`src/rtl/hamming_tmr_pkg.sv`:
```
// Shared types and Hamming(7,4) helpers for the triplicated writer path.
// Codeword bit i holds Hamming position i+1: {d3,d2,d1,p4,d0,p2,p1}.
package hamming_tmr_pkg;

    typedef logic [6:0] cw_t;

    typedef enum logic [1:0] {IDLE, S1, S2, S3} state_t;

    // inj_bit value that selects no codeword bit
    localparam logic [2:0] INJ_NONE = 3'd7;

    function automatic cw_t enc74(input logic [3:0] d);
        enc74 = {d[3], d[2], d[1], d[1] ^ d[2] ^ d[3],
                 d[0], d[0] ^ d[2] ^ d[3], d[0] ^ d[1] ^ d[3]};
    endfunction

    // Syndrome {c4,c2,c1}; a nonzero value names the failing position
    function automatic logic [2:0] syn74(input cw_t cw);
        syn74 = {cw[3] ^ cw[4] ^ cw[5] ^ cw[6],
                 cw[1] ^ cw[2] ^ cw[5] ^ cw[6],
                 cw[0] ^ cw[2] ^ cw[4] ^ cw[6]};
    endfunction

    // Single-error correction; double errors get miscorrected, the voter copes
    function automatic cw_t corr74(input cw_t cw);
        logic [2:0] s;
        cw_t        c;
        s = syn74(cw);
        c = cw;
        if (s != 3'd0) c[s - 3'd1] = ~c[s - 3'd1];
        corr74 = c;
    endfunction

    function automatic logic [3:0] ext74(input cw_t cw);
        ext74 = {cw[6], cw[5], cw[4], cw[2]};
    endfunction

endpackage

```
`src/rtl/hamming74_dec.sv`:
```
// Combinational Hamming(7,4) decoder: corrected data, corrected codeword
// (used by the scrubber) and a flag marking a nonzero syndrome.
module hamming74_dec
    import hamming_tmr_pkg::*;
(
    input  cw_t        cw,
    output logic [3:0] data,
    output cw_t        cw_fix,
    output logic       err
);

    assign err    = |syn74(cw);
    assign cw_fix = corr74(cw);
    assign data   = ext74(cw_fix);

endmodule

```
`src/rtl/tmr_hamming_writer.sv`:
```
// Write side of the triplicated Hamming voter path: encodes accepted writes
// into three replica codewords, scrubs one replica per cycle on a periodic
// pass, and applies per-replica fault injection on top of any update.
module tmr_hamming_writer
    import hamming_tmr_pkg::*;
#(
    parameter int SCRUB_PERIOD = 64,
    parameter int CNT_W        = 8
) (
    input  logic             clk,
    input  logic             rst,
    input  logic             wr_valid,
    input  logic [3:0]       wr_data,
    output logic             wr_ready,
    input  logic [2:0]       inj_en,
    input  logic [2:0]       inj_bit,
    output logic [3:0]       data_1,
    output logic [3:0]       data_2,
    output logic [3:0]       data_3,
    output logic [6:0]       cw_1,
    output logic [6:0]       cw_2,
    output logic [6:0]       cw_3,
    output logic [CNT_W-1:0] corr_cnt,
    output logic             scrub_done
);

    localparam int SC_W = (SCRUB_PERIOD > 2) ? $clog2(SCRUB_PERIOD) : 1;

    state_t           state_q, state_d;
    logic [SC_W-1:0]  scrub_cnt_q, scrub_cnt_d;
    logic [CNT_W-1:0] corr_cnt_q, corr_cnt_d;
    logic             scrub_done_q, scrub_done_d;
    cw_t              cw_q [3];
    cw_t              cw_d [3];

    logic [3:0]       dec_data [3];
    cw_t              dec_fix  [3];
    logic [2:0]       dec_err;

    logic             scrub_due;
    logic             wr_fire;

    // One decoder per replica feeds both the voter outputs and the scrubber
    for (genvar r = 0; r < 3; r++) begin : g_dec
        hamming74_dec u_dec (
            .cw     (cw_q[r]),
            .data   (dec_data[r]),
            .cw_fix (dec_fix[r]),
            .err    (dec_err[r])
        );
    end

    assign scrub_due = (state_q == IDLE) && (scrub_cnt_q == SC_W'(SCRUB_PERIOD - 1));
    assign wr_ready  = (state_q == IDLE) && !scrub_due;
    assign wr_fire   = wr_valid && wr_ready;

    // Next-state: sequencing, write/scrub update, then injection on top
    always_comb begin
        state_d      = state_q;
        scrub_cnt_d  = scrub_cnt_q;
        corr_cnt_d   = corr_cnt_q;
        scrub_done_d = (state_q == S3);
        for (int r = 0; r < 3; r++) cw_d[r] = cw_q[r];

        unique case (state_q)
            IDLE: begin
                if (scrub_due) begin
                    state_d     = S1;
                    scrub_cnt_d = '0;
                end else begin
                    scrub_cnt_d = scrub_cnt_q + 1'b1;
                end
            end
            S1:      state_d = S2;
            S2:      state_d = S3;
            default: state_d = IDLE;
        endcase

        for (int r = 0; r < 3; r++) begin
            if (wr_fire) begin
                cw_d[r] = enc74(wr_data);
            end else if (state_q == state_t'(r + 1) && dec_err[r]) begin
                cw_d[r] = dec_fix[r];
                if (corr_cnt_q != '1) corr_cnt_d = corr_cnt_q + 1'b1;
            end
            if (inj_en[r] && inj_bit != INJ_NONE)
                cw_d[r] = cw_d[r] ^ (cw_t'(1) << inj_bit);
        end
    end

    // State, replicas and counters; reset returns to enc(0) everywhere
    always_ff @(posedge clk or posedge rst) begin
        if (rst) begin
            state_q      <= IDLE;
            scrub_cnt_q  <= '0;
            corr_cnt_q   <= '0;
            scrub_done_q <= 1'b0;
            for (int r = 0; r < 3; r++) cw_q[r] <= '0;
        end else begin
            state_q      <= state_d;
            scrub_cnt_q  <= scrub_cnt_d;
            corr_cnt_q   <= corr_cnt_d;
            scrub_done_q <= scrub_done_d;
            for (int r = 0; r < 3; r++) cw_q[r] <= cw_d[r];
        end
    end

    assign cw_1       = cw_q[0];
    assign cw_2       = cw_q[1];
    assign cw_3       = cw_q[2];
    assign data_1     = dec_data[0];
    assign data_2     = dec_data[1];
    assign data_3     = dec_data[2];
    assign corr_cnt   = corr_cnt_q;
    assign scrub_done = scrub_done_q;

endmodule

```
`config.mk`:
```
export PLATFORM = asap7
export DESIGN_NAME = tmr_hamming_writer
export DESIGN_NICKNAME = d
export VERILOG_FILES = /design/src/rtl/hamming_tmr_pkg.sv /design/src/rtl/hamming74_dec.sv /design/src/rtl/tmr_hamming_writer.sv
export SDC_FILE = /design/constraint.sdc
export NUM_CORES = 1
export LEC_CHECK = 0
export BUFFER_PORTS_ARGS = -buffer_cell BUFx2_ASAP7_75t_R
export CAP_MARGIN = 30
export CORE_UTILIZATION = 45
export CORNER = WC
export CTS_CLUSTER_SIZE = 16
export DETAILED_ROUTE_END_ITERATION = 8
export GPL_ROUTABILITY_DRIVEN = 0
export GPL_TIMING_DRIVEN = 1
export PLACE_DENSITY = 0.71
export REMOVE_ABC_BUFFERS = 1
export SLEW_MARGIN = 40
export SYNTH_ARGS = -nofsm -noshare
export SYNTH_HDL_FRONTEND = slang
export SYNTH_SLANG_ARGS = --single-unit
```
`constraint.sdc`:
```
# times in ps, capacitances in fF
create_clock -name clk -period 1085 [get_ports clk]
set_clock_uncertainty 15 [all_clocks]
set_input_delay 54.25 -clock clk [delete_from_list [all_inputs] [get_ports clk]]
set_output_delay 54.25 -clock clk [all_outputs]
set_load 2 [all_outputs]
```
`asap7_excerpts/config.mk`:
```
# From asap7/config.mk (excerpt)
# The design's config.mk overrides what is set with ?=.
export DONT_USE_CELLS          = *x1p*_ASAP7* *xp*_ASAP7*
export DONT_USE_CELLS          += SDF* ICG*
export IO_PLACER_H             ?= M4
export IO_PLACER_V             ?= M5
export MIN_ROUTING_LAYER       ?= M2
export MIN_CLK_ROUTING_LAYER   ?= M4
export MAX_ROUTING_LAYER       ?= M7
```
`asap7_excerpts/tech.lef`:
```
# From asap7/lef/asap7_tech_1x_201209.lef (excerpt)
LAYER M2
  TYPE ROUTING ;
  DIRECTION HORIZONTAL ;
  WIDTH 0.018 ;
  PITCH 0.045 0.036 ;
END M2
LAYER M3
  TYPE ROUTING ;
  DIRECTION VERTICAL ;
  PITCH 0.036 ;
  WIDTH 0.018 ;
END M3
LAYER M4
  TYPE ROUTING ;
  DIRECTION HORIZONTAL ;
  PITCH 0.048 ;
  WIDTH 0.024 ;
END M4
LAYER M5
  TYPE ROUTING ;
  DIRECTION VERTICAL ;
  PITCH 0.048 ;
  WIDTH 0.024 ;
END M5
LAYER M6
  TYPE ROUTING ;
  DIRECTION HORIZONTAL ;
  PITCH 0.064 ;
  WIDTH 0.032 ;
END M6
LAYER M7
  TYPE ROUTING ;
  DIRECTION VERTICAL ;
  PITCH 0.064 ;
  WIDTH 0.032 ;
  TYPE ROUTING ;
  DIRECTION VERTICAL ;
END M7
# From asap7/lef/asap7sc7p5t_28_R_1x_220121a.lef (excerpt)
SITE asap7sc7p5t
  CLASS CORE ;
  SIZE 0.054 BY 0.270 ;
END asap7sc7p5t
```
`asap7_excerpts/setRC.tcl`:
```
# From asap7/setRC.tcl (excerpt)
# Resistance in kohm and capacitance in fF, per um of wire. Final timing uses extracted values instead.
set_layer_rc -layer M2 -resistance 4.62311E-02 -capacitance 1.84542E-01
set_layer_rc -layer M3 -resistance 3.63251E-02 -capacitance 1.53955E-01
set_layer_rc -layer M4 -resistance 2.03083E-02 -capacitance 1.89434E-01
set_layer_rc -layer M5 -resistance 1.93005E-02 -capacitance 1.71593E-01
set_layer_rc -layer M6 -resistance 1.18619E-02 -capacitance 1.76146E-01
set_layer_rc -layer M7 -resistance 1.25311E-02 -capacitance 1.47030E-01
set_wire_rc -signal -resistance 3.23151E-02 -capacitance 1.73323E-01
set_wire_rc -clock -resistance 5.13971E-02 -capacitance 1.44549E-01
```
`asap7_excerpts/cells.lib`:
```
/* Parts of the Liberty data used for synthesis and timing (excerpt, values as in the source).
   Cells: for some kinds of gate, the type with the most instances after synthesis of run 1. Some
   cells of the worst setup path after layout of run 1 are included. Some of that path's arcs have
   their delay table, with only the index points near the path's slews and loads. Of an arc's
   conditions, only those that set its delay on the path are kept. The other tables are samples, cut
   to their first index points. All files have the units and conditions of the first. Everything
   else is left out. */
/* asap7/lib/NLDM/asap7sc7p5t_AO_RVT_SS_nldm_211120.lib.gz */
library (asap7sc7p5t_AO_RVT_SS_nldm_211120) {
  delay_model : table_lookup;
  capacitive_load_unit (1,ff);
  leakage_power_unit : "1pW";
  time_unit : "1ps";
  voltage_unit : "1V";
  input_threshold_pct_fall : 50;
  input_threshold_pct_rise : 50;
  nom_temperature : 100;
  nom_voltage : 0.63;
  output_threshold_pct_fall : 50;
  output_threshold_pct_rise : 50;
  slew_lower_threshold_pct_fall : 10;
  slew_lower_threshold_pct_rise : 10;
  slew_upper_threshold_pct_fall : 90;
  slew_upper_threshold_pct_rise : 90;
  operating_conditions (PVT_0P63V_100C) {
    process : 1;
    temperature : 100;
    voltage : 0.63;
  }
  lu_table_template (delay_template_7x7_x1) {
    variable_1 : input_net_transition;
    variable_2 : total_output_net_capacitance;
  }
  cell (AOI211x1_ASAP7_75t_R) {
    area : 0.17496;
    pin (Y) {
      direction : output;
      function : "(!A1 * !B * !C) + (!A2 * !B * !C)";
      timing () {
        related_pin : "B";
        timing_sense : negative_unate;
        timing_type : combinational;
        when : "(!A1 * A2 * !C)";
        cell_rise (delay_template_7x7_x1) {
          index_1 ("10, 20, 40");
          index_2 ("1.44, 2.88, 5.76");
          values ( \
            "27.4455, 41.1606, 68.4948", \
            "29.7859, 43.5676, 70.8626", \
            "34.2965, 48.1468, 75.5967" \
          );
        }
      }
    }
    pin (A1) {
      direction : input;
      capacitance : 0.760731;
      rise_capacitance : 0.758134;
      fall_capacitance : 0.760731;
    }
    pin (A2) {
      direction : input;
      capacitance : 0.842862;
      rise_capacitance : 0.833361;
      fall_capacitance : 0.842862;
    }
    pin (B) {
      direction : input;
      capacitance : 0.820116;
      rise_capacitance : 0.811382;
      fall_capacitance : 0.820116;
    }
    pin (C) {
      direction : input;
      capacitance : 0.904409;
      rise_capacitance : 0.904409;
      fall_capacitance : 0.901558;
    }
  }
}
/* asap7/lib/NLDM/asap7sc7p5t_INVBUF_RVT_SS_nldm_220122.lib.gz */
library (asap7sc7p5t_INVBUF_RVT_SS_nldm_211120) {
  cell (INVx1_ASAP7_75t_R) {
    area : 0.04374;
    leakage_power () {
      value : 707.158;
    }
    pin (Y) {
      direction : output;
      function : "!A";
    }
    pin (A) {
      direction : input;
      capacitance : 0.578766;
      rise_capacitance : 0.578766;
      fall_capacitance : 0.578112;
    }
  }
}
/* asap7/lib/NLDM/asap7sc7p5t_OA_RVT_SS_nldm_211120.lib.gz */
library (asap7sc7p5t_OA_RVT_SS_nldm_211120) {
  lu_table_template (delay_template_7x7_x1) {
    variable_1 : input_net_transition;
    variable_2 : total_output_net_capacitance;
  }
  cell (OA211x2_ASAP7_75t_R) {
    area : 0.11664;
    pin (Y) {
      direction : output;
      function : "(A1 * B * C) + (A2 * B * C)";
      timing () {
        related_pin : "C";
        timing_sense : positive_unate;
        timing_type : combinational;
        when : "(A1 * A2 * B)";
        cell_fall (delay_template_7x7_x1) {
          index_1 ("10, 20, 40");
          index_2 ("1.44, 2.88");
          values ( \
            "56.8892, 63.1709", \
            "60.2558, 66.5479", \
            "67.6786, 73.9354" \
          );
        }
      }
    }
    pin (A1) {
      direction : input;
      capacitance : 0.452518;
      rise_capacitance : 0.450054;
      fall_capacitance : 0.452518;
    }
    pin (A2) {
      direction : input;
      capacitance : 0.481403;
      rise_capacitance : 0.481403;
      fall_capacitance : 0.480953;
    }
    pin (B) {
      direction : input;
      capacitance : 0.364942;
      rise_capacitance : 0.364942;
      fall_capacitance : 0.359935;
    }
    pin (C) {
      direction : input;
      capacitance : 0.375156;
      rise_capacitance : 0.375156;
      fall_capacitance : 0.368269;
    }
  }
}
/* asap7/lib/NLDM/asap7sc7p5t_SEQ_RVT_SS_nldm_220123.lib */
library (asap7sc7p5t_SEQ_RVT_SS_nldm_220123) {
  power_lut_template (passive_power_template_7x1) {
    variable_1 : input_transition_time;
  }
  cell (DFFASRHQNx1_ASAP7_75t_R) {
    area : 0.37908;
    leakage_power () {
      value : 4004.39;
    }
    pin (QN) {
      direction : output;
      function : "IQN";
    }
    pin (CLK) {
      direction : input;
      capacitance : 0.433982;
      rise_capacitance : 0.433982;
      fall_capacitance : 0.433396;
      internal_power () {
        when : "(!D * !RESETN * !SETN * !QN)";
        rise_power (passive_power_template_7x1) {
          index_1 ("5, 10");
          values ( \
            "0.212268, 0.210696" \
          );
        }
      }
    }
    pin (D) {
      direction : input;
      capacitance : 0.527811;
      rise_capacitance : 0.527811;
      fall_capacitance : 0.521693;
    }
    pin (RESETN) {
      direction : input;
      capacitance : 0.704025;
      rise_capacitance : 0.704025;
      fall_capacitance : 0.701066;
    }
    pin (SETN) {
      direction : input;
      capacitance : 1.02641;
      rise_capacitance : 1.02641;
      fall_capacitance : 1.0259;
    }
    ff (IQN,IQNN) {
      clear : "!SETN";
      clocked_on : "CLK";
      next_state : "!D";
      preset : "!RESETN";
    }
  }
}
/* asap7/lib/NLDM/asap7sc7p5t_SIMPLE_RVT_SS_nldm_211120.lib.gz */
library (asap7sc7p5t_SIMPLE_RVT_SS_nldm_211120) {
  lu_table_template (delay_template_7x7_x1) {
    variable_1 : input_net_transition;
    variable_2 : total_output_net_capacitance;
  }
  cell (AND3x1_ASAP7_75t_R) {
    area : 0.08748;
    leakage_power () {
      value : 1507.8;
    }
    pin (Y) {
      direction : output;
      function : "(A * B * C)";
    }
    pin (A) {
      direction : input;
      capacitance : 0.548668;
      rise_capacitance : 0.547046;
      fall_capacitance : 0.548668;
    }
    pin (B) {
      direction : input;
      capacitance : 0.511133;
      rise_capacitance : 0.511133;
      fall_capacitance : 0.501984;
    }
    pin (C) {
      direction : input;
      capacitance : 0.510343;
      rise_capacitance : 0.510343;
      fall_capacitance : 0.499426;
    }
  }
  cell (NOR2x1_ASAP7_75t_R) {
    area : 0.08748;
    pin (Y) {
      direction : output;
      function : "(!A * !B)";
      timing () {
        related_pin : "A";
        timing_sense : negative_unate;
        timing_type : combinational;
        cell_fall (delay_template_7x7_x1) {
          index_1 ("40, 80, 160");
          index_2 ("1.44, 2.88");
          values ( \
            "28.3449, 35.9602", \
            "38.8807, 49.1963", \
            "54.0087, 68.5181" \
          );
        }
      }
    }
    pin (A) {
      direction : input;
      capacitance : 0.940205;
      rise_capacitance : 0.913092;
      fall_capacitance : 0.940205;
    }
    pin (B) {
      direction : input;
      capacitance : 0.955654;
      rise_capacitance : 0.955654;
      fall_capacitance : 0.953931;
    }
  }
  cell (OR3x1_ASAP7_75t_R) {
    area : 0.08748;
    leakage_power () {
      value : 1201.74;
    }
    pin (Y) {
      direction : output;
      function : "(A) + (B) + (C)";
    }
    pin (A) {
      direction : input;
      capacitance : 0.549179;
      rise_capacitance : 0.549179;
      fall_capacitance : 0.548439;
    }
    pin (B) {
      direction : input;
      capacitance : 0.510903;
      rise_capacitance : 0.504309;
      fall_capacitance : 0.510903;
    }
    pin (C) {
      direction : input;
      capacitance : 0.511424;
      rise_capacitance : 0.50249;
      fall_capacitance : 0.511424;
    }
  }
  cell (XNOR2x2_ASAP7_75t_R) {
    area : 0.16038;
    pin (Y) {
      direction : output;
      function : "(A * B) + (!A * !B)";
      timing () {
        related_pin : "B";
        timing_sense : negative_unate;
        timing_type : combinational;
        when : "!A";
        cell_fall (delay_template_7x7_x1) {
          index_1 ("80, 160");
          index_2 ("1.44, 2.88, 5.76");
          values ( \
            "69.093, 74.6678, 83.7015", \
            "80.7825, 86.3606, 95.3609" \
          );
        }
      }
    }
    pin (A) {
      direction : input;
      capacitance : 0.902191;
      rise_capacitance : 0.901377;
      fall_capacitance : 0.902191;
    }
    pin (B) {
      direction : input;
      capacitance : 0.858791;
      rise_capacitance : 0.858791;
      fall_capacitance : 0.773648;
    }
  }
  cell (XOR2x2_ASAP7_75t_R) {
    area : 0.16038;
    leakage_power () {
      value : 3291.53;
    }
    pin (Y) {
      direction : output;
      function : "(A * !B) + (!A * B)";
    }
    pin (A) {
      direction : input;
      capacitance : 0.847255;
      rise_capacitance : 0.783507;
      fall_capacitance : 0.847255;
    }
    pin (B) {
      direction : input;
      capacitance : 0.901156;
      rise_capacitance : 0.901156;
      fall_capacitance : 0.893152;
    }
  }
}
```
-- Word level (Yosys, flattened, before mapping)
Index checks and enable logic that the tools add are counted.
- memory bits (writable): 0
- latch bits: 0
- register bits: 38
- memories kept: 0
- bits in read-only memories: 0
- word-level logic and storage cells: 124
- div/mod/pow operators: 0
- multiply operators: 0
- magnitude comparators: 6
- shift operators: 1
- equality and inequality tests: 7
- $add $sub $neg: 5
- multiplexer cells: 39
- reductions and logical operators: 20
- bitwise gates (word level): 39
- operators by type and width (operator ; count):
    $mux W7 ; 12
    $mux W8 ; 9
    $xor A1 B1 Y1 ; 33
    $bwmux W7 ; 3
    $xor A7 B7 Y7 ; 3
    $logic_and A1 B1 Y1 ; 12
    $lt A3 B4 Y1 const B ; 3
    $bmux W1 S3 ; 3
    $demux W1 S3 ; 3
    $ge A3 B1 Y1 const B ; 3
    $reduce_bool A3 Y1 ; 3
    $reduce_or A3 Y1 ; 3
    $sub A3 B1 Y3 const B ; 3
    $add A8 B1 Y8 const B ; 1
    $ne A8 B8 Y1 const B ; 1
    $shl A1 B3 Y7 const A ; 1
    $add A6 B1 Y6 const B ; 1
    $eq A6 B6 Y1 const B ; 1
    $mux W1 ; 6
    $mux W6 ; 1
    $pmux W2 S3 ; 1
    $eq A2 B2 Y1 const B ; 2
    $ne A3 B3 Y1 const B ; 1
    $not A1 Y1 ; 3
    5 further kinds ; 5

-- Logic depth before layout (Yosys ltp)
Gate-level depths: netlist of run 1.
- word-level depth: 14
- mapped depth: 9

-- By module
Synthesis of run 1 repeated with hierarchy kept, for this count alone.
- cell total of the unflattened synthesis: 462
- area, all modules: 57.576 µm²
- modules (own cells, without submodules) (module ; area an instance (µm²) ; instances ; seq. area each (µm²) ; cells an instance):
    tmr_hamming_writer ; 36.989 ; 1 ; 14.405 ; 274
    hamming74_dec at g_dec[0].u_dec ... ; 6.707 ; 2 ; 0.000 ; 61
    hamming74_dec at g_dec[2].u_dec ; 7.173 ; 1 ; 0.000 ; 66

-- Worst setup path before layout of run 1
No wires, ideal clock.
- path kind: register to register
- start point: reg cw_q, in the netlist cw_1[1]
- end point: reg cw_q, in the netlist cw_1[1]
- path slack: 543.7 ps
- clock period less this slack: 541.3 ps
- path buffers: 2
- data arrival time: 489.9 ps
- stages on the path, launching flop included: 10
- cells stage by stage: DFFASRHQNx1 > BUFx4f > XOR2x2 > AND3x1 > OA211x2 > OA211x2 > BUFx6f > AND4x1 > OA31x2 > XNOR2x1
- RTL lines (element ; RTL line ; RTL):
    from (decl) ; tmr_hamming_writer.sv:33 ; cw_t cw_q [3];

-- Final worst setup path of run 1
- start point: reg cw_q, in the netlist cw_1[0]
- end point: out data_1[2]
- cells in the longest elaborated chain, start to end: 10
- ends and longest elaborated chain (element ; RTL line ; RTL):
    $xor A1 B1 Y1 (3 in series) ; hamming_tmr_pkg.sv:21 ; cw[0] ^ cw[2] ^ cw[4] ^ cw[6]};
    $sub A3 B1 Y3 ; hamming_tmr_pkg.sv:30 ; if (s != 3'd0) c[s - 3'd1] = ~c[s - 3'd1];
    $lt A3 B4 Y1 (not written as such) / $ge A3 B1 Y1 (equally long branches) ; hamming_tmr_pkg.sv:30 ;
    $logic_and A1 B1 Y1 (not written as such) ; hamming_tmr_pkg.sv:30 ;
    $mux W1 (not written as such) ; hamming_tmr_pkg.sv:30 ;
    $demux W1 S3 ; hamming_tmr_pkg.sv:30 ;
    $bwmux W7 ; hamming_tmr_pkg.sv:30 ;
    $mux W7 * ; hamming_tmr_pkg.sv:30 ;
    to (decl) ; tmr_hamming_writer.sv:17 ; output logic [3:0] data_1,
Every way passes the cells marked *; elsewhere a longest branch is shown, timed or not. The select of a mux whose other input is x is not followed.

-- Cells and area after synthesis of run 1, for the excerpt's cell types
- cells by type (library cell ; count ; total area (µm²)):
    AND3x1 ; 44 ; 3.849
    INVx1 ; 40 ; 1.750
    DFFASRHQNx1 ; 38 ; 14.405
    XOR2x2 ; 35 ; 5.613
    XNOR2x2 ; 31 ; 4.972
    OR3x1 ; 29 ; 2.537
    NOR2x1 ; 24 ; 2.100
    OA211x2 ; 9 ; 1.050
    AOI211x1 ; 2 ; 0.350
    other types (24) ; 209 ; 23.022
    total ; 461 ; 59.647

-- Cell delays on the worst setup path of the routed design of run 1
With extracted wires. A load is pins plus wire; the timer also models wire resistance, so a delay can differ from the table's value at that load.
- path kind: register to output
- launch clock arrival: 80.7 ps
- arc by arc (library cell ; timing arc ; edge in and out ; wire delay to the input (ps) ; slew at the input (ps) ; fanout ; load capacitance (fF) ; cell delay (ps)):
    DFFASRHQNx1 ; CLK->QN ; rise->rise ; 0.0 ; 35.3 ; 10 ; 8.84 ; 150.6
    XNOR2x2 ; B->Y ; rise->fall ; 0.7 ; 148.3 ; 5 ; 2.96 ; 84.8
    OA211x2 ; C->Y ; fall->fall ; 0.1 ; 29.0 ; 1 ; 0.56 ; 59.8
    OR3x1 ; B->Y ; fall->fall ; 0.0 ; 20.9 ; 1 ; 1.18 ; 49.3
    AOI211x1 ; B->Y ; fall->rise ; 0.2 ; 23.5 ; 6 ; 4.96 ; 63.9
    NOR2x1 ; A->Y ; rise->fall ; 0.2 ; 122.1 ; 3 ; 1.84 ; 50.3
    AND3x1 ; C->Y ; fall->fall ; 0.1 ; 50.4 ; 1 ; 0.57 ; 35.5
    AO21x1 ; B->Y ; fall->fall ; 0.0 ; 12.6 ; 1 ; 0.56 ; 32.1
    BUFx2 ; A->Y ; fall->fall ; 0.0 ; 14.8 ; 1 ; 2.22 ; 33.4
- data arrival time: 642.1 ps
- required time: 1015.7 ps
- path slack: 373.6 ps

==> results of run 1 <==
[cells in the mapped netlist]
library cell | count | share of area, %
AND2x2_ASAP7_75t_R | 29 | 4.3
AND3x1_ASAP7_75t_R | 44 | 6.5
AND4x1_ASAP7_75t_R | 5 | 0.86
AO21x1_ASAP7_75t_R | 20 | 2.9
AO221x1_ASAP7_75t_R | 6 | 1.5
AO22x1_ASAP7_75t_R | 7 | 1.5
AO31x2_ASAP7_75t_R | 4 | 1.6
AO32x1_ASAP7_75t_R | 1 | 0.20
AOI211x1_ASAP7_75t_R | 2 | 0.59
AOI21x1_ASAP7_75t_R | 16 | 3.1
AOI22x1_ASAP7_75t_R | 2 | 0.49
BUFx2_ASAP7_75t_R | 15 | 1.8
BUFx3_ASAP7_75t_R | 4 | 0.59
BUFx4f_ASAP7_75t_R | 3 | 0.59
BUFx6f_ASAP7_75t_R | 3 | 0.73
DFFASRHQNx1_ASAP7_75t_R | 38 | 24
INVx1_ASAP7_75t_R | 40 | 2.9
NAND2x1_ASAP7_75t_R | 25 | 3.7
NAND3x1_ASAP7_75t_R | 4 | 1.1
NOR2x1_ASAP7_75t_R | 24 | 3.5
NOR3x1_ASAP7_75t_R | 4 | 1.1
OA211x2_ASAP7_75t_R | 9 | 1.8
OA21x2_ASAP7_75t_R | 18 | 3.1
OA31x2_ASAP7_75t_R | 7 | 2.6
OAI21x1_ASAP7_75t_R | 9 | 1.8
OR2x2_ASAP7_75t_R | 8 | 1.2
OR3x1_ASAP7_75t_R | 29 | 4.3
OR4x1_ASAP7_75t_R | 10 | 1.7
OR5x1_ASAP7_75t_R | 1 | 0.20
TIEHIx1_ASAP7_75t_R | 1 | 0.073
XNOR2x1_ASAP7_75t_R | 7 | 2.1
XNOR2x2_ASAP7_75t_R | 31 | 8.3
XOR2x2_ASAP7_75t_R | 35 | 9.4
[state kept, by name, summed over array words and instances, names as in the netlist]
register and flops:
cw_3 7, cw_1 7, scrub_done 1, state_q 2, cw_2 7, scrub_cnt_q 6, corr_cnt 8
[cell families after synthesis]
| kind of cell | share of synthesized area (%) |
|---|---|
| AOI/OAI and AO/OA | 21.1 |
| and+or+nand+nor | 28.2 |
| DFF | 24.2 |
| other | 0.0733 |
| xor gates and xnor gates | 19.8 |
| buffers and inverters | 6.67 |
[final cells by class]
cell class                 count  share of cell area (%)
multi-input combinational    357                    61.4
tap                           84                    3.65
inverter                      40                    2.65
tie                           38                    2.48
clock buffer                   5                   0.760
timing repair buffer          62                    7.27
clock inverter                 3                   0.369
sequential                    38                    21.5
[power groups by stage]
stage | logic (mW) | registers, mW | clock network (mW)
after floorplan | 0.0918 | 0.0355 | 0
after CTS | 0.110 | 0.0363 | 0.0196
after global routing | 0.116 | 0.0369 | 0.0205
final | 0.111 | 0.0363 | 0.0195
after global placement | 0.109 | 0.0368 | 0
after detailed placement | 0.110 | 0.0369 | 0
[worst paths after layout]
check	endpoint	slack, ps	cells after the start
max	data_1[2]	374	8
max reg2reg	corr_cnt[4]	491	7
max in group asynchronous	cw_1[2]	931	6
min in group clk	cw_1[4]	13	3
min reg2reg	corr_cnt[5]	75	1
min	corr_cnt[7]	7	4
[metal layers]
metal  global-route usage [%]  up-vias  wire length (µm)
M1                          -     1687                 -
M2                       18.8     2435               475
M3                       16.9      199               596
M4                       1.70       36                91
M5                       2.31        0                36
M6                          0        0                 0
M7                          0        -                 0
[worst min-delay path, cell delays in order]
cell and delay [ps]:
BUFx2_ASAP7_75t_R 23, BUFx2_ASAP7_75t_R 26, BUFx2_ASAP7_75t_R 29, INVx3_ASAP7_75t_R 14
[per-stage QoR]
stage	utilization [%]	setup WS [ps]
final	51.7	374
after global routing	51.7	351
after CTS	51.3	373
after detailed placement	50.7	468
after global placement	50.5	479
after floorplan	-	524
==> impl_summary.txt, run 1 <==
----------------------------------------------------
[Outcome]
  Result of the run ... finished, final reports clean

[Cells and area]
  Most frequent standard cell in the layout excluding fill and tap cells ... BUFx2_ASAP7_75t_R
  Share of layout cells above drive strength 1 ... between 30% and 40%
  Flip-flop and latch area ... between 10 and 15 µm²
  Total number of nets in the final design ... 555
  Finished layout cell area ... 67.2 µm²
  Synthesis-to-finish area growth ... 12.6%
  # fillers ... 710
  Total area of multi-input combinational cells ... between 40 and 50 µm²
  Commonest non-fill, non-tap cells in the layout ... BUFx2_ASAP7_75t_R, AND3x1_ASAP7_75t_R, INVx1_ASAP7_75t_R
  Antenna diodes ... 0
  Final cell count without fillers ... about 630

[Power]
  Portion of total power attributed to the clock network ... 11.7%
  Reported net switching power ... 0.0763 mW
  Switching share of power ... 45.8%
  Total Power ... around 0.17 mW
  Power share of the combinational group ... about two thirds
  Internal Pwr Total ... ~0.090 mW
  Peak supply drop ... ~0.00071 V
  Static Leak ... about 670 nW
  Relative contribution of sequential cells to total power ... between 20% and 30%
  Total power density per cell area ... about 2500 nW/µm²

[Clock tree]
  Root buffer cell ... BUFx4_ASAP7_75t_R
  CTS H-Tree Depth ... 2
  PostCTS Resize Cnt ... 0
  Total CTS buffers ... 5
  Later-pin clock latency in the skew report ... approximately 82 ps
  Maximum count of clock buffers along a single path ... 2
  Number of clock sinks seen by CTS ... 38
  Clock-pin slew reported for the worst setup and hold paths after clock tree synthesis ... between 30 and 40 ps
  Post-CTS Hold Fix Bufs ... 1
  Postcts setup bufs ... 0
  Clock tree from TritonCTS ... done

[Synth]
  Average instance area after synthesis ... roughly 0.13 µm²
  Count of state elements after synthesis ... 38
  Number of warnings reported in the yosys synthesis log ... 1
  Share of synthesized area occupied by flip-flops and latches ... roughly a quarter
  Unique cell type count in the Yosys netlist ... 33
  Gate count of the mapped netlist ... approximately 460
  Syn Std Cell Area ... ~60 µm²

[Timing]
  Transition time at the pin with the least slew margin ... between 150 and 200 ps
  Number of failing hold endpoints at the final stage ... 0
  Setup repair after global routing missed its margin ... no
  Number of setup violations in the final report ... 0
  Shortest period the worst path allows ... ~710 ps
  Final critical-path share of the clock period ... around 66%
  Post-route setup TNS ... 0 ps
  Tightest slew margin relative to the limit ... 45.8%
  Worst hold margin ... approximately 7 ps
  Fmax ... 1.41 GHz
  Final count of pins violating max slew ... 0

[Die]
  Number of standard-cell rows in the floorplan ... between 40 and 50
  Vertical die dimension ... roughly 14 µm
  I/O pin count ... 56
  Initial Utilization ... 45.9%
  Core area ... 130 µm²
  Die footprint ... between 150 and 200 µm²
  Floorplan die width ... ~14 µm

[Placement]
  Post-placement cell area ... approximately 66 µm²
  Half-perimeter wire length after placement ... 958 µm
  Number of input and output port buffers inserted ... 55
  Placed cells ... between 600 and 700

[Critical path]
  Cell-by-cell listing of the critical path ... XNOR2x2 > OA211x2 > OR3x1 > AOI211x1 > NOR2x1 > AND3x1 > AO21x1 > BUFx2
  Critical path's top delay family ... compound AO/OA/AOI/OAI gates
  Launch point of the worst reg-to-reg path ... cw_2[4]
  Critical path's largest stage delay ... 151 ps
  CP Max Fanout ... 10
  Max stage delay cell, worst path ... DFFASRHQNx1_ASAP7_75t_R
  Required time of the critical path ... between 1000 and 1500 ps
  Data arrival time at the worst-slack endpoint ... about 640 ps
  Critical Path Start ... cw_1[0]
  Startpoint Class ... flop
  Crit. End Element ... output pin
  Critical path buffer and inverter count ... 1
  Worst setup path class ... flop to output pin

[Routing]
  Iteration-0 DRC Markers ... 66
  Ratio of routed vias to standard cells ... 6.95
  Count of unresolved DRC violations after routing ... 0
  Total routed wirelength ... approximately 1200 µm
  Routed Antenna Nets ... 0
  Vias ... around 4400
  First-pass iteration count of the detailed router ... 3
  Routed length per instance ... approximately 1.9 µm

[Global routing]
  Overall global routing resource usage ... 8.16%
  First-pass GRT wire length ... between 1500 and 2000 µm
  Maximum number of pins on one net before global-route repair ... 39
  Remaining global-route overflow ... 0
  Number of global-route vias before repair ... roughly 4000

[Hold path]
  Kind of path behind the tightest hold check ... input pin to asynchronous set/reset pin

[Flow run]
  Max-capacitance violation count ... 0

----------------------------------------------------
Note: power is estimated with default switching activity, not from simulation.
==> run 2, diff against run 1 <==
==> constraint.sdc (replaced) <==
# times in ps, capacitances in fF
create_clock -name clk -period 740 [get_ports clk]
set_clock_uncertainty 15 [all_clocks]
set_input_delay 37 -clock clk [delete_from_list [all_inputs] [get_ports clk]]
set_output_delay 37 -clock clk [all_outputs]
set_load 2 [all_outputs]
==> run 2 against run 1 <==
Worst setup slack got worse by 340 ps. Largest cell class unchanged. Critical path type unchanged. Register-to-register slack worse by 370 ps. Non-clock buffer count shrank 2. Die area did not move. Sequential power is 47% higher. Combinational power increased by 46%. Critical path depth did not move. First-iteration DRC count up 29%. Routed wire length is 0.58% higher. Utilization fell by 0.39 points. Clock power rose by 47%. Final cell count down 0.32%.
==> impl_summary.txt, run 2 (synthesis results as in run 1) <==
----------------------------------------------------
[Power]
  Reported net switching power ... 0.112 mW (+47%)
  Peak supply drop ... 0.000995 V (+39%)
  Static Leak ... 655 nW (-1.6%)
  Portion of total power attributed to the clock network ... 11.8% (about the same)
  Relative contribution of sequential cells to total power ... 21.8% (about the same)
  Total power density per cell area ... 3660 nW/µm² (+47%)
  Switching share of power ... 46.1% (+0.25 points)
  Internal Pwr Total ... 0.131 mW (+46%)
  Total Power ... 0.244 mW (+46%)
  Power share of the combinational group ... 66.4% (about the same)

[Critical path]
  Cell-by-cell listing of the critical path ... XNOR2x2 > OA211x2 > OR3x1 > AOI211x1 > NOR2x1 > AND3x1 > AO21x1 > BUFx2
  Critical path buffer and inverter count ... 1 (unchanged)
  Crit. End Element ... output pin
  Critical path's largest stage delay ... 153 ps (+3 ps)
  Worst setup path class ... flop to output pin
  Data arrival time at the worst-slack endpoint ... 651 ps (+9 ps)
  Startpoint Class ... flop
  Required time of the critical path ... 688 ps (-328 ps)
  Critical path's top delay family ... compound AO/OA/AOI/OAI gates
  CP Max Fanout ... 10 (unchanged)
  Max stage delay cell, worst path ... DFFASRHQNx1_ASAP7_75t_R

[Placement]
  Half-perimeter wire length after placement ... 950 µm (-0.85%)
  Number of input and output port buffers inserted ... 55 (unchanged)
  Placement Setup Slack ... 137 ps (-332 ps)

[Global routing]
  Overall global routing resource usage ... 8.28% (+0.11 points)
  Number of global-route vias before repair ... 4149 (+3.3%)
  First-pass GRT wire length ... 1970 µm (+1.8%)
  Maximum number of pins on one net before global-route repair ... 39 (unchanged)
  Remaining global-route overflow ... 0 (unchanged)

[Timing]
  Transition time at the pin with the least slew margin ... 171 ps (-2.53 ps)
  Final critical-path share of the clock period ... between 90% and 100%
  Number of setup violations in the final report ... 0 (unchanged)
  Shortest period the worst path allows ... ~700 ps
  Worst Setup Slack, final ... 37.2 ps (-336 ps)
  Number of failing hold endpoints at the final stage ... 0 (unchanged)
  Tightest slew margin relative to the limit ... 46.6% (+0.79 points)
  Fmax ... between 1 and 1.5 GHz
  Post-route setup TNS ... 0 ps (unchanged)
  Setup repair after global routing missed its margin ... no
  Final count of pins violating max slew ... 0 (unchanged)

[Cells and area]
  Total number of nets in the final design ... 553 (-0.36%)
  Antenna diodes ... 0 (unchanged)
  Flip-flop and latch area ... 14.4 µm² (unchanged)
  Number of flip-flops in the largest register ... 8 (unchanged)
  Share of layout cells above drive strength 1 ... 38.8% (-0.23 points)
  Most frequent standard cell in the layout excluding fill and tap cells ... BUFx2_ASAP7_75t_R
  Commonest non-fill, non-tap cells in the layout ... BUFx2_ASAP7_75t_R, AND3x1_ASAP7_75t_R, INVx1_ASAP7_75t_R
  Total area of multi-input combinational cells ... 41.2 µm² (unchanged)
  # fillers ... 704 (-0.85%)
  Synthesis-to-finish area growth ... 11.7%

[Routing]
  First-pass iteration count of the detailed router ... 4 (+1)
  Ratio of routed vias to standard cells ... 6.98 (+0.41%)
  Count of unresolved DRC violations after routing ... 0 (unchanged)
  Routed Antenna Nets ... 0 (unchanged)
  Total routed wirelength ... 1210 µm (+0.58%)
  Iteration-0 DRC Markers ... 85 (+29%)
  Vias ... 4361 (+0.092%)
  Routed length per instance ... 1.93 µm (+0.91%)

[Clock tree]
  Clock-pin slew reported for the worst setup and hold paths after clock tree synthesis ... 37 ps (about the same)
  Maximum count of clock buffers along a single path ... 2 (unchanged)
  CTS H-Tree Depth ... 2 (unchanged)
  Number of clock sinks seen by CTS ... 38 (unchanged)
  Postcts setup bufs ... 0 (unchanged)
  Total CTS buffers ... 5 (unchanged)
  Root buffer cell ... BUFx4_ASAP7_75t_R
  Post-CTS Hold Fix Bufs ... 3 (+2)
  Clock tree from TritonCTS ... done
  PostCTS Resize Cnt ... 0 (unchanged)
  Later-pin clock latency in the skew report ... 83 ps (about the same)

[Hold path]
  Kind of path behind the tightest hold check ... input pin to asynchronous set/reset pin

[Die]
  Core area ... 130 µm² (unchanged)
  Vertical die dimension ... 13.5 µm (unchanged)
  Die footprint ... 183 µm² (unchanged)
  Initial Utilization ... 45.9% (unchanged)
  I/O pin count ... 56 (unchanged)
  Floorplan die width ... 13.5 µm (unchanged)
  Number of standard-cell rows in the floorplan ... 42 (unchanged)

[Outcome]
  Result of the run ... finished, final reports clean

[Flow run]
  Max-capacitance violation count ... 0 (unchanged)

----------------------------------------------------
run 2: worst reg2reg max path, stage by stage (launching register included):
cell and delay [ps]:
DFFASRHQNx1_ASAP7_75t_R 145, XOR2x2_ASAP7_75t_R 75, XNOR2x1_ASAP7_75t_R 57, OA211x2_ASAP7_75t_R 76, OA211x2_ASAP7_75t_R 71, OR3x1_ASAP7_75t_R 53
AO32x1_ASAP7_75t_R 52, XNOR2x1_ASAP7_75t_R 20, BUFx2_ASAP7_75t_R 29
run 2: final cells by class:
class | count | area share, %
clock buffers | 5 | 0.766
clock inverters | 3 | 0.372
inverters | 40 | 2.67
multi-input cells | 357 | 61.8
flip-flops and latches | 38 | 21.6
well taps | 84 | 3.68
tie cells | 38 | 2.49
repair buffers | 60 | 6.56
run 2: metrics by stage:
step                instances  hold WS, ps  util [%]  instance area [µm²]
floorplan                 473         54.4         -                 59.0
global placement          614         75.8      50.6                 65.7
detailed placement        614         76.5      50.6                 65.7
CTS                       625         3.00      51.3                 66.6
global route              625         3.75      51.3                 66.6
finish                    625         2.22      51.3                 66.6
run 2: path summary, 6_finish.rpt:
check	startpoint	end	slack, ps	cells after the start
setup / recovery	cw_1[0]	data_1[2]	37	8
hold / removal	rst	corr_cnt[5]	2	3
setup reg to reg	cw_1[5]	cw_1[6]	125	8
hold reg to reg	corr_cnt[5]	corr_cnt[5]	76	1
max in group asynchronous	rst	cw_1[0]	663	3
min in group clk	inj_en[2]	cw_3[5]	6	3
run 2: metal layers:
layer	track usage (%)	vias up	wire, µm
M3	17.7	215	614
M1	-	1686	-
M4	1.68	39	91
M2	18.7	2421	470
M5	1.99	0	31
M6	0	0	0
M7	0	-	0
run 2: power by group through the flow:
stage / combinational [mW] / sequential (mW) / clock, mW
floorplan: 0.134 / 0.0520 / 0
global placement: 0.159 / 0.0539 / 0
detailed placement: 0.161 / 0.0540 / 0
CTS: 0.162 / 0.0530 / 0.0293
global route: 0.170 / 0.0537 / 0.0307
finish: 0.162 / 0.0532 / 0.0287
==> run 3, diff against run 2 <==
--- a/config.mk
+++ b/config.mk
@@ -7,13 +7,15 @@
 export LEC_CHECK = 0
 export BUFFER_PORTS_ARGS = -buffer_cell BUFx2_ASAP7_75t_R
 export CAP_MARGIN = 30
-export CORE_UTILIZATION = 45
+export CELL_PAD_IN_SITES_DETAIL_PLACEMENT = 1
+export CELL_PAD_IN_SITES_GLOBAL_PLACEMENT = 2
+export CORE_UTILIZATION = 39
 export CORNER = WC
 export CTS_CLUSTER_SIZE = 16
 export DETAILED_ROUTE_END_ITERATION = 8
 export GPL_ROUTABILITY_DRIVEN = 0
 export GPL_TIMING_DRIVEN = 1
-export PLACE_DENSITY = 0.71
+export PLACE_DENSITY = 0.87
 export REMOVE_ABC_BUFFERS = 1
 export SLEW_MARGIN = 40
 export SYNTH_ARGS = -nofsm -noshare
==> run 3 against run 2 <==
Register-to-register slack worse by 3 ps. Combinational power hardly changed. Utilization down 6.0 points. Clock power increased by 3%. Sequential power shrank 2%. Critical path type unchanged.
==> impl_summary.txt, run 3 (synthesis results as in run 1) <==
----------------------------------------------------
[Timing]
  Number of failing hold endpoints at the final stage ... 0 (unchanged)
  Fmax ... 1.42 GHz (-0.55%)
  Setup repair after global routing missed its margin ... no
  Transition time at the pin with the least slew margin ... 171 ps (+0.0761 ps)
  Number of setup violations in the final report ... 0 (unchanged)
  Shortest period the worst path allows ... 707 ps (+3.87 ps)
  Post-route setup TNS ... 0 ps (unchanged)
  Final critical-path share of the clock period ... 95.5% (+0.52 points)
  Tightest slew margin relative to the limit ... 46.6% (about the same)
  Final count of pins violating max slew ... 0 (unchanged)

[Critical path]
  Data arrival time at the worst-slack endpoint ... 655 ps (+4 ps)
  Required time of the critical path ... 688 ps (about the same)
  Worst-case register-to-register setup slack ... 122 ps (-3 ps)
  CP Max Fanout ... 10 (unchanged)
  Critical Path Start ... cw_1[0]
  Worst setup path class ... flop to output pin
  Startpoint Class ... flop
  Termination of the worst setup path ... data_1[2]
  R2R Path End ... cw_1[6]
  Worst-case reg-to-reg path depth ... 8 (unchanged)
  Launch point of the worst reg-to-reg path ... cw_1[6]
  Crit. End Element ... output pin

[Cells and area]
  # fillers ... 1019 (+45%)
  Total area of multi-input combinational cells ... 41.2 µm² (unchanged)
  Flip-flop and latch area ... 14.4 µm² (unchanged)
  Total number of nets in the final design ... 562 (+1.6%)
  Most frequent standard cell in the layout excluding fill and tap cells ... BUFx2_ASAP7_75t_R
  Commonest non-fill, non-tap cells in the layout ... BUFx2_ASAP7_75t_R, AND3x1_ASAP7_75t_R, INVx1_ASAP7_75t_R
  Share of layout cells above drive strength 1 ... 39.8% (+1.0 points)
  Antenna diodes ... 0 (unchanged)
  Number of flip-flops in the largest register ... 8 (unchanged)
  Synthesis-to-finish area growth ... 13.6%
  Final cell count without fillers ... 640 (+2.4%)

[Placement]
  Number of input and output port buffers inserted ... 55 (unchanged)
  Placed cells ... 622 (+1.3%)
  Half-perimeter wire length after placement ... 1050 µm (+11%)

[Routing]
  Routed Antenna Nets ... 0 (unchanged)
  Routed length per instance ... 2.08 µm (+7.9%)
  Ratio of routed vias to standard cells ... 6.85 (-1.8%)
  Vias ... 4385 (+0.55%)
  Count of unresolved DRC violations after routing ... 0 (unchanged)
  First-pass iteration count of the detailed router ... 3 (-1)
  Iteration-0 DRC Markers ... 96 (+13%)
  Total routed wirelength ... 1330 µm (+10%)

[Flow run]
  Max-capacitance violation count ... 0 (unchanged)

[Hold path]
  Kind of path behind the tightest hold check ... input pin to flop

[Power]
  Peak supply drop ... 0.000954 V (-4.1%)
  Total power density per cell area ... 3640 nW/µm² (-0.52%)
  Static Leak ... 671 nW (+2.5%)
  Total Power ... 0.247 mW (+1.2%)

[Clock tree]
  Root buffer cell ... BUFx4_ASAP7_75t_R
  Later-pin clock latency in the skew report ... 85 ps (+2 ps)
  Number of clock sinks seen by CTS ... 38 (unchanged)
  Total CTS buffers ... 5 (unchanged)
  Postcts setup bufs ... 0 (unchanged)
  Maximum count of clock buffers along a single path ... 2 (unchanged)
  Clock-pin slew reported for the worst setup and hold paths after clock tree synthesis ... 39 ps (about the same)
  CTS H-Tree Depth ... 2 (unchanged)
  Clock tree from TritonCTS ... done

[Global routing]
  Number of global-route vias before repair ... 4338 (+4.6%)
  Maximum number of pins on one net before global-route repair ... 39 (unchanged)
  Overall global routing resource usage ... 7.94% (-0.34 points)
  First-pass GRT wire length ... 2140 µm (+9.0%)
  Remaining global-route overflow ... 0 (unchanged)

[Die]
  Core area ... 150 µm² (+15%)
  I/O pin count ... 56 (unchanged)
  Number of standard-cell rows in the floorplan ... 45 (+7.1%)
  Initial Utilization ... 39.9% (-6.1 points)
  Vertical die dimension ... 14.4 µm (+6.3%)
  Floorplan die width ... 14.4 µm (+6.3%)
  Die footprint ... 206 µm² (+13%)

[Outcome]
  Result of the run ... finished, final reports clean

----------------------------------------------------
run 3: power breakdown:
group | leakage (nW) | total, mW | switching (mW) | internal, mW
Clock | 12.1 | 0.0295 | 0.0183 | 0.0112
Combinational | 572 | 0.165 | 0.0843 | 0.0798
Sequential | 87.3 | 0.0524 | 0.0116 | 0.0406
Total | 671 | 0.247 | 0.114 | 0.132
run 3: how the worst min path moves through the flow:
stage	slack (ps)	depth (start not counted)	end	from
detailed placement	76	1	corr_cnt[5]	corr_cnt[5]
global route	0.1	3	cw_3[5]	inj_en[2]
CTS	1	3	corr_cnt[2]	rst
global placement	75	1	corr_cnt[5]	corr_cnt[5]
finish	4	3	cw_3[5]	inj_en[2]
floorplan	54	2	cw_1[5]	inj_bit[2]
run 3: final cells by class:
type / count / area share [%]
clock buffers: 5 / 0.753
clock inverters: 3 / 0.366
inverters: 40 / 2.62
multi-input cells: 357 / 60.8
flip-flops and latches: 38 / 21.3
well taps: 90 / 3.87
tie cells: 38 / 2.45
repair buffers: 69 / 7.85
run 3: per-stage QoR:
stage | hold slack (ps) | area [µm²] | worst slack [ps] | utilization [%]
after floorplan | 54.4 | 59.0 | 183 | -
after global placement | 74.7 | 66.0 | 148 | 44.1
after detailed placement | 76.5 | 66.0 | 134 | 44.1
after CTS | 1.24 | 67.0 | 32.0 | 44.8
after global routing | 0.142 | 67.8 | 7.79 | 45.3
final | 4.01 | 67.8 | 33.3 | 45.3
run 3: critical path, cell delays in order, from the launching register on:
cell and delay (ps):
DFFASRHQNx1_ASAP7_75t_R 156, XOR2x2_ASAP7_75t_R 84, AND3x1_ASAP7_75t_R 63, NOR3x1_ASAP7_75t_R 39, AOI211x1_ASAP7_75t_R 73, NOR2x1_ASAP7_75t_R 52, AND3x1_ASAP7_75t_R 36, AO21x1_ASAP7_75t_R 32
BUFx2_ASAP7_75t_R 33
run 3: repair_timing:
item | in CTS | in global routing
gates resized for setup | 0 | 0
hold endpoints to repair | 41 | 11
setup endpoints to repair | 0 | 0
hold buffers | 4 | 2
run 3: per-layer routing:
layer | global-route usage (%) | up-vias | routed length [µm]
M2 | 17.9 | 2456 | 540
M4 | 1.88 | 33 | 83
M6 | 0 | 0 | 0
M1 | - | 1703 | -
M5 | 1.57 | 0 | 28
M3 | 16.8 | 193 | 680
M7 | 0 | - | 0
